--- config.mk ---
export PLATFORM = ihp-sg13g2
export DESIGN_NAME = voice_read_requester_flat
export DESIGN_NICKNAME = d
export VERILOG_FILES = /design/src/rtl/audio_req_pkg.sv /design/src/rtl/voice_read_requester_if.sv /design/src/rtl/voice_read_requester_bank.sv /design/src/rtl/voice_read_requester.sv /design/src/flat_wrapper.sv
export SDC_FILE = /design/constraint.sdc
export NUM_CORES = 1
export LEC_CHECK = 0
export BUFFER_PORTS_ARGS = -buffer_cell sg13g2_buf_2
export CORE_MARGIN = 25
export CORE_UTILIZATION = 55
export CTS_CLUSTER_SIZE = 8
export DETAILED_ROUTE_END_ITERATION = 7
export PLACE_DENSITY = 0.71
export SLEW_MARGIN = 20
export SYNTH_ARGS = -nofsm -noshare
export SYNTH_HDL_FRONTEND = slang
export SYNTH_SLANG_ARGS = --single-unit
--- constraint.sdc ---
create_clock -name clk_dram_ctrl -period 1.93 [get_ports clk_dram_ctrl]
set_input_delay 0.0965 -clock clk_dram_ctrl [delete_from_list [all_inputs] [get_ports clk_dram_ctrl]]
set_output_delay 0.0965 -clock clk_dram_ctrl [all_outputs]
set_load 0.02 [all_outputs]
--- src/rtl/audio_req_pkg.sv ---
// audio_req_pkg: shared read-request format, line/lane geometry and requester FSM states
package audio_req_pkg;
    localparam int SAMPLES_PER_LINE = 8;
    localparam int LANE_W = $clog2(SAMPLES_PER_LINE);
    localparam int REQ_PERIOD_W = 14;
    localparam int REQ_ADDR_W = 24;

    typedef struct packed {
        logic [1:0]              pad;
        logic [REQ_PERIOD_W-1:0] period;
        logic [REQ_ADDR_W-1:0]   addr;
    } read_req_t;

    typedef enum logic [1:0] {IDLE, SCAN, HOLD} req_state_t;

    function automatic read_req_t make_req(input logic [REQ_PERIOD_W-1:0] period,
                                           input logic [REQ_ADDR_W-1:0] addr);
        make_req = '{pad: 2'b00, period: period, addr: addr};
    endfunction
endpackage

--- src/rtl/voice_read_requester_if.sv ---
// voice_read_requester_if: AXIS read-address channel toward the arbiter's audio FIFO
interface voice_read_requester_if;
    import audio_req_pkg::*;
    read_req_t data;
    logic      valid;
    logic      tlast;
    logic      ready;
    modport master(output data, valid, tlast, input ready);
    modport slave(input data, valid, tlast, output ready);
endinterface

--- src/rtl/voice_read_requester_bank.sv ---
// voice_state_bank: per-voice pointer/remaining/active registers with trigger-over-advance priority
module voice_state_bank
    import audio_req_pkg::*;
#(
    parameter int NUM_VOICES = 8,
    parameter int ADDR_W = 24,
    localparam int VI_W = $clog2(NUM_VOICES),
    localparam int PTR_W = ADDR_W + LANE_W
) (
    input  logic                  clk_dram_ctrl,
    input  logic                  rst_dram_ctrl_n,
    input  logic                  trig_valid,
    input  logic [VI_W-1:0]       trig_voice,
    input  logic [PTR_W-1:0]      trig_start_sample,
    input  logic [PTR_W-1:0]      trig_length,
    input  logic                  adv_valid,
    input  logic [VI_W-1:0]       adv_voice,
    input  logic [VI_W-1:0]       sel_idx,
    output logic [PTR_W-1:0]      sel_ptr,
    output logic                  more_above,
    output logic [NUM_VOICES-1:0] active
);
    logic [PTR_W-1:0] ptr [NUM_VOICES];
    logic [PTR_W-1:0] remaining [NUM_VOICES];

    assign sel_ptr = ptr[sel_idx];

    // A trigger overrides a same-cycle advance on the same voice; zero-length triggers are ignored
    always_ff @(posedge clk_dram_ctrl or negedge rst_dram_ctrl_n) begin
        if (!rst_dram_ctrl_n) begin
            for (int v = 0; v < NUM_VOICES; v++) begin
                ptr[v] <= '0;
                remaining[v] <= '0;
            end
            active <= '0;
        end else begin
            for (int v = 0; v < NUM_VOICES; v++) begin
                if (trig_valid && trig_length != '0 && trig_voice == VI_W'(v)) begin
                    ptr[v] <= trig_start_sample;
                    remaining[v] <= trig_length;
                    active[v] <= 1'b1;
                end else if (adv_valid && adv_voice == VI_W'(v)) begin
                    ptr[v] <= ptr[v] + 1'b1;
                    remaining[v] <= remaining[v] - 1'b1;
                    if (remaining[v] == PTR_W'(1)) active[v] <= 1'b0;
                end
            end
        end
    end

    // Any active voice strictly above the scan index means this request is not the tick's last
    always_comb begin
        more_above = 1'b0;
        for (int v = 0; v < NUM_VOICES; v++)
            if (VI_W'(v) > sel_idx && active[v]) more_above = 1'b1;
    end
endmodule

--- src/rtl/voice_read_requester.sv ---
// voice_read_requester: per-tick scan of active voices issuing tagged DRAM line read requests
module voice_read_requester
    import audio_req_pkg::*;
#(
    parameter int NUM_VOICES = 8,
    parameter int ADDR_W = 24,
    parameter int PERIOD_W = 14,
    localparam int VI_W = $clog2(NUM_VOICES),
    localparam int PTR_W = ADDR_W + LANE_W
) (
    input  logic                   clk_dram_ctrl,
    input  logic                   rst_dram_ctrl_n,
    input  logic                   sample_load_complete,
    input  logic                   sample_tick,
    input  logic                   trig_valid,
    input  logic [VI_W-1:0]        trig_voice,
    input  logic [PTR_W-1:0]       trig_start_sample,
    input  logic [PTR_W-1:0]       trig_length,
    voice_read_requester_if.master read_addr_axis,
    output logic [NUM_VOICES-1:0]  voice_active,
    output logic                   tick_overrun
);
    req_state_t          state, state_nxt;
    logic [VI_W-1:0]     idx, idx_nxt;
    logic [PERIOD_W-1:0] period_cnt, tick_period;
    read_req_t           req_q;
    logic                valid_q, tlast_q, load, adv, more_above, tick_ok;
    logic [PTR_W-1:0]    sel_ptr;

    assign tick_ok = sample_tick && sample_load_complete;
    assign read_addr_axis.data = req_q;
    assign read_addr_axis.valid = valid_q;
    assign read_addr_axis.tlast = tlast_q;

    voice_state_bank #(.NUM_VOICES(NUM_VOICES), .ADDR_W(ADDR_W)) u_bank (
        .clk_dram_ctrl(clk_dram_ctrl),
        .rst_dram_ctrl_n(rst_dram_ctrl_n),
        .trig_valid(trig_valid),
        .trig_voice(trig_voice),
        .trig_start_sample(trig_start_sample),
        .trig_length(trig_length),
        .adv_valid(adv),
        .adv_voice(idx),
        .sel_idx(idx),
        .sel_ptr(sel_ptr),
        .more_above(more_above),
        .active(voice_active)
    );

    // Scan sequencing: skip idle voices, park in HOLD on a request until the consumer takes it
    always_comb begin
        state_nxt = state;
        idx_nxt = idx;
        load = 1'b0;
        adv = 1'b0;
        case (state)
            IDLE: if (tick_ok && |voice_active) begin
                state_nxt = SCAN;
                idx_nxt = '0;
            end
            SCAN: if (voice_active[idx]) begin
                load = 1'b1;
                state_nxt = HOLD;
            end else begin
                idx_nxt = idx + 1'b1;
                if (idx == VI_W'(NUM_VOICES - 1)) state_nxt = IDLE;
            end
            HOLD: if (read_addr_axis.ready) begin
                adv = 1'b1;
                idx_nxt = idx + 1'b1;
                state_nxt = tlast_q ? IDLE : SCAN;
            end
            default: state_nxt = IDLE;
        endcase
    end

    // State, period bookkeeping, overrun flag and the registered output request
    always_ff @(posedge clk_dram_ctrl or negedge rst_dram_ctrl_n) begin
        if (!rst_dram_ctrl_n) begin
            state <= IDLE;
            idx <= '0;
            period_cnt <= '0;
            tick_period <= '0;
            req_q <= '0;
            valid_q <= 1'b0;
            tlast_q <= 1'b0;
            tick_overrun <= 1'b0;
        end else begin
            state <= state_nxt;
            idx <= idx_nxt;
            if (tick_ok && state == IDLE) begin
                period_cnt <= period_cnt + 1'b1;
                tick_period <= period_cnt;
            end
            if (tick_ok && state != IDLE) tick_overrun <= 1'b1;
            if (load) begin
                req_q <= make_req(REQ_PERIOD_W'(tick_period), REQ_ADDR_W'(sel_ptr[PTR_W-1:LANE_W]));
                tlast_q <= !more_above;
            end
            valid_q <= load | (valid_q & ~adv);
        end
    end
endmodule

--- src/flat_wrapper.sv ---
// flat-port wrapper written by rule: the top's interface ports become plain ports
module voice_read_requester_flat import audio_req_pkg::*;
#(
    parameter int NUM_VOICES = 8,
    parameter int ADDR_W = 24,
    parameter int PERIOD_W = 14,
    localparam int VI_W = $clog2(NUM_VOICES),
    localparam int PTR_W = ADDR_W + LANE_W
)
  (clk_dram_ctrl, rst_dram_ctrl_n, sample_load_complete, sample_tick, trig_valid, trig_voice, trig_start_sample, trig_length, voice_active, tick_overrun, read_addr_axis_data, read_addr_axis_valid, read_addr_axis_tlast, read_addr_axis_ready);
  voice_read_requester_if read_addr_axis_i ();
  input  logic clk_dram_ctrl;
  input  logic rst_dram_ctrl_n;
  input  logic sample_load_complete;
  input  logic sample_tick;
  input  logic trig_valid;
  input  logic [VI_W-1:0] trig_voice;
  input  logic [PTR_W-1:0] trig_start_sample;
  input  logic [PTR_W-1:0] trig_length;
  output logic [NUM_VOICES-1:0] voice_active;
  output logic tick_overrun;
  output wire logic [$bits(read_addr_axis_i.data)-1:0] read_addr_axis_data;
  output wire logic [$bits(read_addr_axis_i.valid)-1:0] read_addr_axis_valid;
  output wire logic [$bits(read_addr_axis_i.tlast)-1:0] read_addr_axis_tlast;
  input wire logic [$bits(read_addr_axis_i.ready)-1:0] read_addr_axis_ready;
  assign read_addr_axis_data = read_addr_axis_i.data;
  assign read_addr_axis_valid = read_addr_axis_i.valid;
  assign read_addr_axis_tlast = read_addr_axis_i.tlast;
  assign read_addr_axis_i.ready = read_addr_axis_ready;
  voice_read_requester #(.NUM_VOICES(NUM_VOICES), .ADDR_W(ADDR_W), .PERIOD_W(PERIOD_W)) u_core (.clk_dram_ctrl(clk_dram_ctrl), .rst_dram_ctrl_n(rst_dram_ctrl_n), .sample_load_complete(sample_load_complete), .sample_tick(sample_tick), .trig_valid(trig_valid), .trig_voice(trig_voice), .trig_start_sample(trig_start_sample), .trig_length(trig_length), .read_addr_axis(read_addr_axis_i), .voice_active(voice_active), .tick_overrun(tick_overrun));
endmodule
==> flow_summary.toml, run 1 <==
[finish]
drive_above_1_share_pct = 9.85
syn_to_final_growth_pct = 10.5
layout.nets = 3653
multiInputGateArea_mm2 = 0.0249
fillers = 4783
ff_latch_area_mm2 = 0.0252
antenna_cells = 0

[pwr]
p_total_uw = 36900
p_per_area_mw_per_mm2 = 613
ir_drop_v = 0.0223
p_leak_uw = 2.74

[run]
maxCapViolCount = 0

[sta]
fin_crit_sh_pct = 95.3
fin_setup_tns_ns = 0
clock_skew_ns = 0.0215
worst_pin_slew_ns = 0.631
finalHoldViolations = 0
drv_slew = 0
fmax_mhz = 544
drv_fanout = 1
min_period_ns = 1.84
finalSetupViolations = 0
timing.slew.headroom_pct = 74.8

[synth]
ys.flop_type = "dfrbpq_1"
ys_seq_area_share_pct = 46.3
synth-seq-cells = 514
syn_inst = 3401
avgSynthCellArea_um2 = 16.0
yosysUniqueCellTypes = 37
synth-warning-count = 1
synthesis.area_mm2 = 0.0544

[clock_network]
clk_pin_slew_ns = 0.03
cts_buffers = 82
cts_buffer_depth = 3
tritoncts = "built"
clock_latency_ns = 0.34
htreeDepth = 4
cts.sink_count = 514
root_buffer = "buf_16"

[critical_path]
path_max_fanout = 8
criticalPathCategory = "reg -> reg"
r2r_slack_ns = 0.09
reg2regPathDepth = 9
required_ns = 2.14
worstPathArrival_ns = 2.04
critPathCaptureType = "register"
critPathLaunchType = "register"

[global_routing]
grt_pass1_vias = 24200
grt_pass1_wl_um = 183000
grt_max_degree = 17
grt_usage_pct = 11.8
gr-total-overflow = 0
antenna_found_initial = 0

[floorplanning]
fp.dieH_um = 364
die_w_um = 364
rows = 82
initial_core_util_pct = 55.9
coreArea_mm2 = 0.0973
dieArea_mm2 = 0.133
ios = 114
num_tap_cells = 0

[detailed_routing]
via_per_inst = 7.00
dr.pass1.iters = 5
drtAntennaViolNets = 0
drt-initial-drc-count = 1833
routed_wl_um = 122000
drc = 0
vias = 25200
wl_per_cell_um = 33.9

[placed_design]
hpwl_um = 94000
port_buffers = 111
place.gp.congestion = 0.511

[worst_hold_path]
hp-class = "in -> reg"
hold_path_depth = 3

[outcome]
violations = "fanout limit"
status = "finished with violations"
==> synthesized netlist by cell type (all sizes together) (10+ instances only) <==
cell | number | area [µm²]
nand3b | 10 | 127
mux4 | 24 | 914
xnor2 | 243 | 3530
nor2b | 46 | 421
mux2 | 61 | 1110
nand2b | 21 | 207
xor2 | 179 | 2600
nor3 | 97 | 953
and2 | 49 | 445
or4 | 26 | 377
o21ai | 58 | 526
a22oi | 30 | 325
nand2 | 120 | 878
nor2 | 546 | 3970
a221oi | 11 | 160
or3 | 15 | 191
inv | 62 | 337
and3 | 10 | 127
dfrbpq | 514 | 25200
a21oi | 466 | 4230
nand3 | 101 | 916
nand4 | 84 | 914
nor4 | 98 | 1300
or2 | 24 | 218
buf | 476 | 3990
and4 | 24 | 348
==> logic make-up after synthesis <==
group / Yosys count / share of synthesized area [%]
AND/OR/NAND/NOR: 1271 / 21.0
buffers and inverters: 538 / 7.97
XOR/XNOR: 422 / 11.3
flip-flops: 514 / 46.3
other: 1 / 0.0134
AO/OA/AOI/OAI: 570 / 9.75
multiplexers: 85 / 3.72
==> metrics by stage <==
step	std cells	utilization (%)	setup WS, ns	hold WS [ns]	area, µm²
2_1_floorplan	3402	-	0.507	0.194	54400
3_3_place_gp	3476	56.6	0.0278	0.273	55100
3_5_place_dp	3476	56.6	-0.0442	0.280	55100
4_1_cts	3597	61.6	0.0531	0.0000567	59900
5_1_grt	3604	61.8	-0.00305	0.00320	60100
6_report	3604	61.8	0.0916	0.0407	60100
==> layer usage <==
| metal | GRT usage, % | up-vias | wire length (µm) | part of all wire (%) |
|---|---|---|---|---|
| Metal3 | 17.2 | 1136 | 49900 | 41 |
| Metal5 | 0.0770 | - | 331 | 0.27 |
| Metal2 | 30.6 | 11900 | 63200 | 52 |
| Metal4 | 0.755 | 26 | 8740 | 7.2 |
| Metal1 | - | 12200 | - | - |
==> worst max-delay path: stages (launching register included) <==
cell and delay, ns:
dfrbpq_1 0.20, nand2b_2 0.19, buf_2 0.17, nor4_1 0.22
buf_1 0.19, nand4_1 0.12, buf_1 0.18, nor4_1 0.21
xnor2_1 0.14, a21oi_1 0.08
==> cells in the final DEF, fill, tap and decap left out, drive strengths merged, types with 58 or more instances in the layout <==
| cell | netlist | routed |
|---|---|---|
| nor3 | 97 | 97 |
| dfrbpq | 514 | 514 |
| nand3 | 101 | 101 |
| nand4 | 84 | 84 |
| o21ai | 58 | 58 |
| mux2 | 61 | 61 |
| nor4 | 98 | 98 |
| inv | 62 | 62 |
| xor2 | 179 | 179 |
| buf | 476 | 655 |
| nand2 | 120 | 120 |
| a21oi | 466 | 466 |
| nor2 | 546 | 546 |
| xnor2 | 243 | 243 |
==> registers in the layout (all words and copies together), names as in the netlist <==
| signal | cells |
|---|---|
| u_core.u_bank.ptr | 216 |
| u_core.u_bank.remaining | 216 |
| u_core.read_addr_axis.data | 38 |
| u_core.period_cnt | 14 |
| u_core.tick_period | 14 |
| u_core.u_bank.active | 8 |
| u_core.idx | 3 |
| u_core.state | 2 |
| u_core.read_addr_axis.tlast | 1 |
| u_core.read_addr_axis.valid | 1 |
| u_core.tick_overrun | 1 |
==> cell type report <==
class                           instances  share of cell area, %
Sequential cell                       514                   41.9
Clock buffer                           98                   7.40
Multi-Input combinational cell       2348                   41.4
Timing Repair Buffer                  580                   8.69
Tie cell                                2                 0.0242
Inverter                               62                  0.562
==> final timing paths <==
check / start / endpoint
max: u_core.state[0] / u_core.u_bank.ptr[124]
min: trig_start_sample[14] / u_core.u_bank.ptr[68]
max reg2reg: u_core.state[0] / u_core.u_bank.ptr[124]
min reg2reg: u_core.tick_period[0] / u_core.tick_period[0]
max in group asynchronous: rst_dram_ctrl_n / u_core.u_bank.remaining[48]
min in group asynchronous: rst_dram_ctrl_n / u_core.u_bank.remaining[9]
==> power breakdown <==
group / internal [µW] / switching, µW
Combinational: 3230 / 3690
Sequential: 17400 / 1710
Clock: 7360 / 3470
Total: 28000 / 8870
==> what timing repair did <==
action | 4_1_cts | 5_1_grt
endpoints found under the setup margin | 8 | 77
hold buffers | 23 | 0
gates cloned | 0 | 0
resized for setup | 1 | 16
hold endpoints to repair | 98 | 0
pin swaps | 0 | 5
setup buffers | 0 | 7
(Power assumes the default switching activity.)
==> inputs of run 2 (changes only) <==
Settings changed: ABC_AREA set to 1.
==> flow_summary.toml, run 2 <==
[outcome]
status = "finished with violations"
violations = "fanout limit, setup timing"

[detailed_routing]
dr_wl_metal4_um = 15000
dr.pass1.iters = 5
routed_wl_um = 145000
via_per_inst = 6.79
wl_metal2_um = 66400
vias = 30400
wl_metal3_um = 63300
drtAntennaViolNets = 0
drc = 0
drt-initial-drc-count = 2448
wl_per_cell_um = 32.4

[sta]
min_period_ns = 2.08
clock_skew_ns = 0.0170
finalHoldViolations = 0
timing.slew.headroom_pct = 78.7
fin_hold_ws_ns = 0.0489
timing.final.ws_setup_ns = -0.152
drv_fanout = 1
fmax_mhz = 480
drv_slew = 0
rsz0062_at_grt = "yes"
worst_pin_slew_ns = 0.534
fin_crit_sh_pct = 108
finalSetupViolations = 37

[critical_path]
timing.critical_path.to = "u_core.u_bank.ptr[26]"
startpoint = "u_core.u_bank.ptr[0]"
worstPathArrival_ns = 2.31
slowest_delay_ns = 0.20
critPathCaptureType = "register"
cpMostUsedCell = "nor3_2"
crit_slowest_cell = "nand4_1"
required_ns = 2.16
cp_cell_sequence = "nand2_2 > nor3_2 > nand4_1 > nor3_2 > nand4_1 > nor3_2 > nand3_1 > nor3_2 > nand3_1 > nor3_2 > nand2_2 > nand2_2 > nand3_1 > nand2_1"
crit_buf_inv = 0
critPathLaunchType = "register"
r2r_slack_ns = -0.15
path_depth = 14
path_max_fanout = 4
worstReg2RegEnd = "u_core.u_bank.ptr[26]"
critPathTopFamily = "simple AND/OR/NAND/NOR gates"
criticalPathCategory = "reg -> reg"
timing.rr.start = "u_core.u_bank.ptr[0]"
reg2regPathDepth = 14

[synth]
synthesis.area_mm2 = 0.0550
yosysUniqueCellTypes = 36
synth_common_cells = "nand2_1 (545), dfrbpq_1 (514), o21ai_1 (380)"
synth_top_area_share_pct = 45.8
synth.most_common_cell = "nand2_1"
ys.flop_type = "dfrbpq_1"
synth_area_leader_cell = "dfrbpq_1"
ys_seq_area_share_pct = 45.8
synth-seq-cells = 514
syn_inst = 3805
avgSynthCellArea_um2 = 14.4
synth-warning-count = 1
ys_top_cells_by_area = "dfrbpq_1 (46%), nand2_1 (7.2%), a22oi_1 (6.6%)"

[finish]
final_cells = 4483
multiInputGateArea_mm2 = 0.0251
ff_latch_area_mm2 = 0.0252
layout_commonest_cell = "buf_1"
final_util_pct = 66.4
drive_above_1_share_pct = 15.5
layout.nets = 4532
antenna_cells = 0
fillers = 4731
final_cell_mix = "buf_1 (661), nand2_1 (512), dfrbpq_1 (490)"
syn_to_final_growth_pct = 19.5

[global_routing]
grt_usage_pct = 13.3
metal2_usage_pct = 31.6
grt_max_degree = 17
gr-total-overflow = 0
grt_util_metal3_pct = 21.3
antenna_found_initial = 0
grt.busiest_layer = "Metal2"
metal4_usage_pct = 1.35
grt_pass1_wl_um = 205000
grt_pass1_vias = 27800

[floorplanning]
rows = 83
num_tap_cells = 0
coreArea_mm2 = 0.0989
initial_core_util_pct = 55.6
fp.dieH_um = 366
dieArea_mm2 = 0.134
die_w_um = 366
ios = 114

[pwr]
p_total_uw = 40200
p_leak_uw = 2.55
ir_drop_v = 0.0151
p_per_area_mw_per_mm2 = 612

[clock_network]
clock_latency_ns = 0.35
cts_buffer_depth = 3
cts_buffers = 82
cts.sink_count = 514
clk_pin_slew_ns = 0.02
tritoncts = "built"
root_buffer = "buf_16"
htreeDepth = 4

[placed_design]
place.gp.congestion = 0.561
port_buffers = 111
preCtsSetupSlack_ns = -0.688
hpwl_um = 107000
dp_cells = 4184

[run]
maxCapViolCount = 0

[worst_hold_path]
hp-class = "in -> reg"
## run 2: changes by cell type after synthesis, sizes merged, moves of 54 or more
| cell | previous run | this run |
|---|---|---|
| a22oi | 30 | 336 |
| buf | 476 | 410 |
| nand2b | 21 | 84 |
| a21oi | 466 | 118 |
| inv | 62 | 333 |
| xnor2 | 243 | 144 |
| o21ai | 58 | 380 |
| nor4 | 98 | 44 |
| nand3 | 101 | 226 |
| nand2 | 120 | 570 |
| nor2 | 546 | 279 |
| xor2 | 179 | 49 |
## run 2: worst min-delay path by stage
stage	startpoint	endpoint	slack [ns]	cells past startpoint
after floorplan	read_addr_axis_ready	u_core.state[1]	0.18	1
after global placement	read_addr_axis_ready	u_core.state[1]	0.27	2
after detailed placement	read_addr_axis_ready	u_core.state[1]	0.26	2
after CTS	trig_start_sample[10]	u_core.u_bank.ptr[37]	0.0007	3
after global routing	trig_start_sample[24]	u_core.u_bank.ptr[24]	-0.01	3
final	trig_start_sample[7]	u_core.u_bank.ptr[196]	0.05	3
## run 2: what timing repair did
action | 4_1_cts | 5_1_grt
endpoints found under the setup margin | 102 | 287
hold buffers | 5 | 2
pin swaps | 12 | 101
resized for setup | 20 | 151
hold endpoints to repair | 8 | 2
setup buffers | 14 | 193
## run 2: power by group
group	total, µW	internal [µW]	switching (µW)
Sequential	20900	18800	2100
Clock	10900	7360	3540
Combinational	8430	3600	4830
## run 2: kinds of logic (layout without fill, tap and decap cells)
| logic type | count (synthesis) | after routing | synth area share, % |
|---|---|---|---|
| other | 1 | 2 | 0.0132 |
| XOR/XNOR | 193 | 193 | 5.10 |
| AO/OA/AOI/OAI | 873 | 873 | 15.8 |
| flip-flops | 514 | 514 | 45.8 |
| buffers and inverters | 743 | 1420 | 9.48 |
| multiplexers | 25 | 25 | 0.825 |
| AND/OR/NAND/NOR | 1456 | 1456 | 22.9 |
## run 2: area by class of cell
class,instances,share of cell area (%)
clock buffer,98,6.77
inverter,333,2.83
multi-input combinational,2547,38.2
sequential,514,38.4
tie,2,0.0221
timing repair buffer,989,13.8
## run 2: worst reg2reg max path, stage by stage (launching register included)
cell and delay [ns]:
dfrbpq_2 0.19, nand2_2 0.06, nor3_2 0.11, nand4_1 0.17, nor3_2 0.17, nand4_1 0.20
nor3_2 0.14, nand3_1 0.16, nor3_2 0.14, nand3_1 0.18, nor3_2 0.19, nand2_2 0.10
nand2_2 0.04, nand3_1 0.07, nand2_1 0.04
## run 2: layer usage
metal,vias up,part of all wire (%)
Metal2,14100,46
Metal4,60,10
Metal3,1704,44
Metal1,14500,-
Metal5,-,0.23
## run 2: through the flow
stage                     setup TNS [ns]  instance area (µm²)
final                              -1.75                65700
after floorplan                        0                55000
after global routing               -9.22                65700
after detailed placement         -153.42                59100
after global placement           -133.97                59100
after CTS                       -0.00759                63800
==> inputs of run 3 (changes only) <==
Settings changed: PLACE_DENSITY 0.71 to 0.74.
Clock period 1.93 ns to 1.7 ns, I/O delays scaled along.
==> flow_summary.toml, run 3 (synthesis results as in run 2) <==
[pwr]
p_seq_share_pct = 50.2
p_total_uw = 47000
clockPowerShare_pct = 26.4
p_leak_uw = 2.40
p_per_area_mw_per_mm2 = 680
power.switching_uw = 12500
ir_drop_v = 0.0397
intPower_uw = 34500
combPwrFrac_pct = 23.4
swShare_pct = 26.7

[sta]
clock_skew_ns = 0.0108
fmax_mhz = 474
rsz0062_at_grt = "yes"
drv_slew = 0
min_period_ns = 2.11
finalSetupViolations = 114
timing.final.ws_setup_ns = -0.411
timing.slew.headroom_pct = 80.2
fin_crit_sh_pct = 124
finalHoldViolations = 0
drv_fanout = 1
worst_pin_slew_ns = 0.495

[critical_path]
reg2regPathDepth = 18
timing.rr.start = "u_core.u_bank.ptr[190]"
path_max_fanout = 3
critPathLaunchType = "register"
slowest_delay_ns = 0.19
criticalPathCategory = "reg -> reg"
cpMostUsedCell = "nand3_1"
crit_slowest_cell = "dfrbpq_2"
worstReg2RegEnd = "u_core.u_bank.ptr[215]"
cp_cell_sequence = "nand3_1 > nor2b_2 > nand2_2 > nor2b_2 > buf_1 > nand3_1 > buf_1 > nor3_2 > nand4_1 > nor3_2 > nand3_1 > buf_4 > nor4_2 > buf_2 > nand3_1 > xnor2_1 > nand2_1 > nand2_1"
critPathTopFamily = "simple AND/OR/NAND/NOR gates"
required_ns = 1.92
worstPathArrival_ns = 2.33
critPathCaptureType = "register"
crit_buf_inv = 4
r2r_slack_ns = -0.41

[floorplanning]
ios = 114
fp.dieH_um = 366
num_tap_cells = 0
rows = 83
coreArea_mm2 = 0.0989
dieArea_mm2 = 0.134
initial_core_util_pct = 55.6
die_w_um = 366

[placed_design]
place.gp.congestion = 0.543
port_buffers = 111
hpwl_um = 110000

[detailed_routing]
wl_per_cell_um = 32.1
drt-initial-drc-count = 2742
via_per_inst = 6.67
drc = 0
dr.pass1.iters = 6
vias = 32000
drtAntennaViolNets = 0
routed_wl_um = 154000

[finish]
syn_to_final_growth_pct = 25.8
final_util_pct = 69.9
layout_commonest_cell = "buf_1"
layout.nets = 4848
final_cell_mix = "buf_1 (880), nand2_1 (486), dfrbpq_1 (479)"
fillers = 4483
drive_above_1_share_pct = 18.6

[run]
maxCapViolCount = 0

[outcome]
violations = "fanout limit, setup timing"
status = "finished with violations"

[global_routing]
gr-total-overflow = 0
grt_pass1_wl_um = 225000
grt_usage_pct = 14.5
grt_max_degree = 17
antenna_found_initial = 2
grt_pass1_vias = 30200

[worst_hold_path]
hp-class = "in -> reg"
hold_end = "u_core.u_bank.ptr[57]"
hold_start = "trig_start_sample[3]"
hold_path_depth = 3

[clock_network]
tritoncts = "built"
clk_pin_slew_ns = 0.03
cts_buffers = 82
clock_latency_ns = 0.35
htreeDepth = 4
cts.sink_count = 514
cts_buffer_depth = 3
root_buffer = "buf_16"
run 3: cell types whose count changed in the layout (fill, tap and decap cells not counted), sizes merged:
cell         before   now
antennanp         0     1
buf            1080  1382
dlygate4sd3       7    21
run 3: final cells by class:
class	count	area, µm²	share of cell area (%)
multi-input cells	2547	25400	36.7
flip-flops and latches	514	25200	36.5
repair buffers	1305	12100	17.6
clock buffers	98	4450	6.43
inverters	333	1910	2.75
tie cells	2	14.5	0.0210
diodes	1	5.44	0.00787
run 3: power groups by stage:
stage	clock, µW	combinational [µW]	sequential [µW]
3_5_place_dp	0	9760	23500
6_report	12400	11000	23600
3_3_place_gp	0	9520	23400
2_1_floorplan	0	7170	22700
5_1_grt	12800	12000	23900
4_1_cts	12300	10200	23400
run 3: layer usage:
layer / wire, µm / part of all wire, % / global-route usage [%]
Metal3: 65500 / 43 / 22.4
Metal4: 19000 / 12 / 2.86
Metal2: 69000 / 45 / 34.2
Metal5: 268 / 0.17 / 0.0153
run 3: per-stage QoR:
| step | setup TNS (ns) | instances | worst slack, ns | hold WS [ns] | area (µm²) |
|---|---|---|---|---|---|
| 6_report | -22.10 | 4800 | -0.411 | 0.0714 | 69200 |
| 5_1_grt | -39.30 | 4800 | -0.542 | 0.000992 | 69200 |
| 4_1_cts | -13.69 | 4749 | -0.304 | 0.00158 | 67900 |
| 3_5_place_dp | -33.73 | 4348 | -0.342 | 0.243 | 60900 |
| 3_3_place_gp | -19.78 | 4348 | -0.294 | 0.244 | 60900 |
| 2_1_floorplan | -6.96 | 3806 | -0.217 | 0.166 | 55300 |
run 3: what timing repair did:
action,CTS,global route
hold buffers,19,2
endpoints found under the hold margin,37,3
setup buffers,298,239
endpoints found under the setup margin,137,410
gates resized for setup,76,226
pin swaps,50,190
run 3: tightest hold or removal path, delay by kind of cell:
| kind | cells | cell delay, ns |
|---|---|---|
| simple gates | 2 | 0.14 |
| buf+inv | 1 | 0.14 |
run 3: worst max path at each step:
stage | cells after the start | start | slack, ns | to
floorplan | 15 | u_core.u_bank.ptr[163] | -0.22 | u_core.u_bank.ptr[185]
global placement | 16 | u_core.u_bank.ptr[191] | -0.29 | u_core.u_bank.ptr[215]
detailed placement | 16 | u_core.u_bank.ptr[190] | -0.34 | u_core.u_bank.ptr[215]
CTS | 17 | u_core.u_bank.ptr[1] | -0.30 | u_core.u_bank.ptr[26]
global route | 17 | u_core.u_bank.ptr[82] | -0.54 | u_core.u_bank.ptr[105]
finish | 18 | u_core.u_bank.ptr[190] | -0.41 | u_core.u_bank.ptr[215]
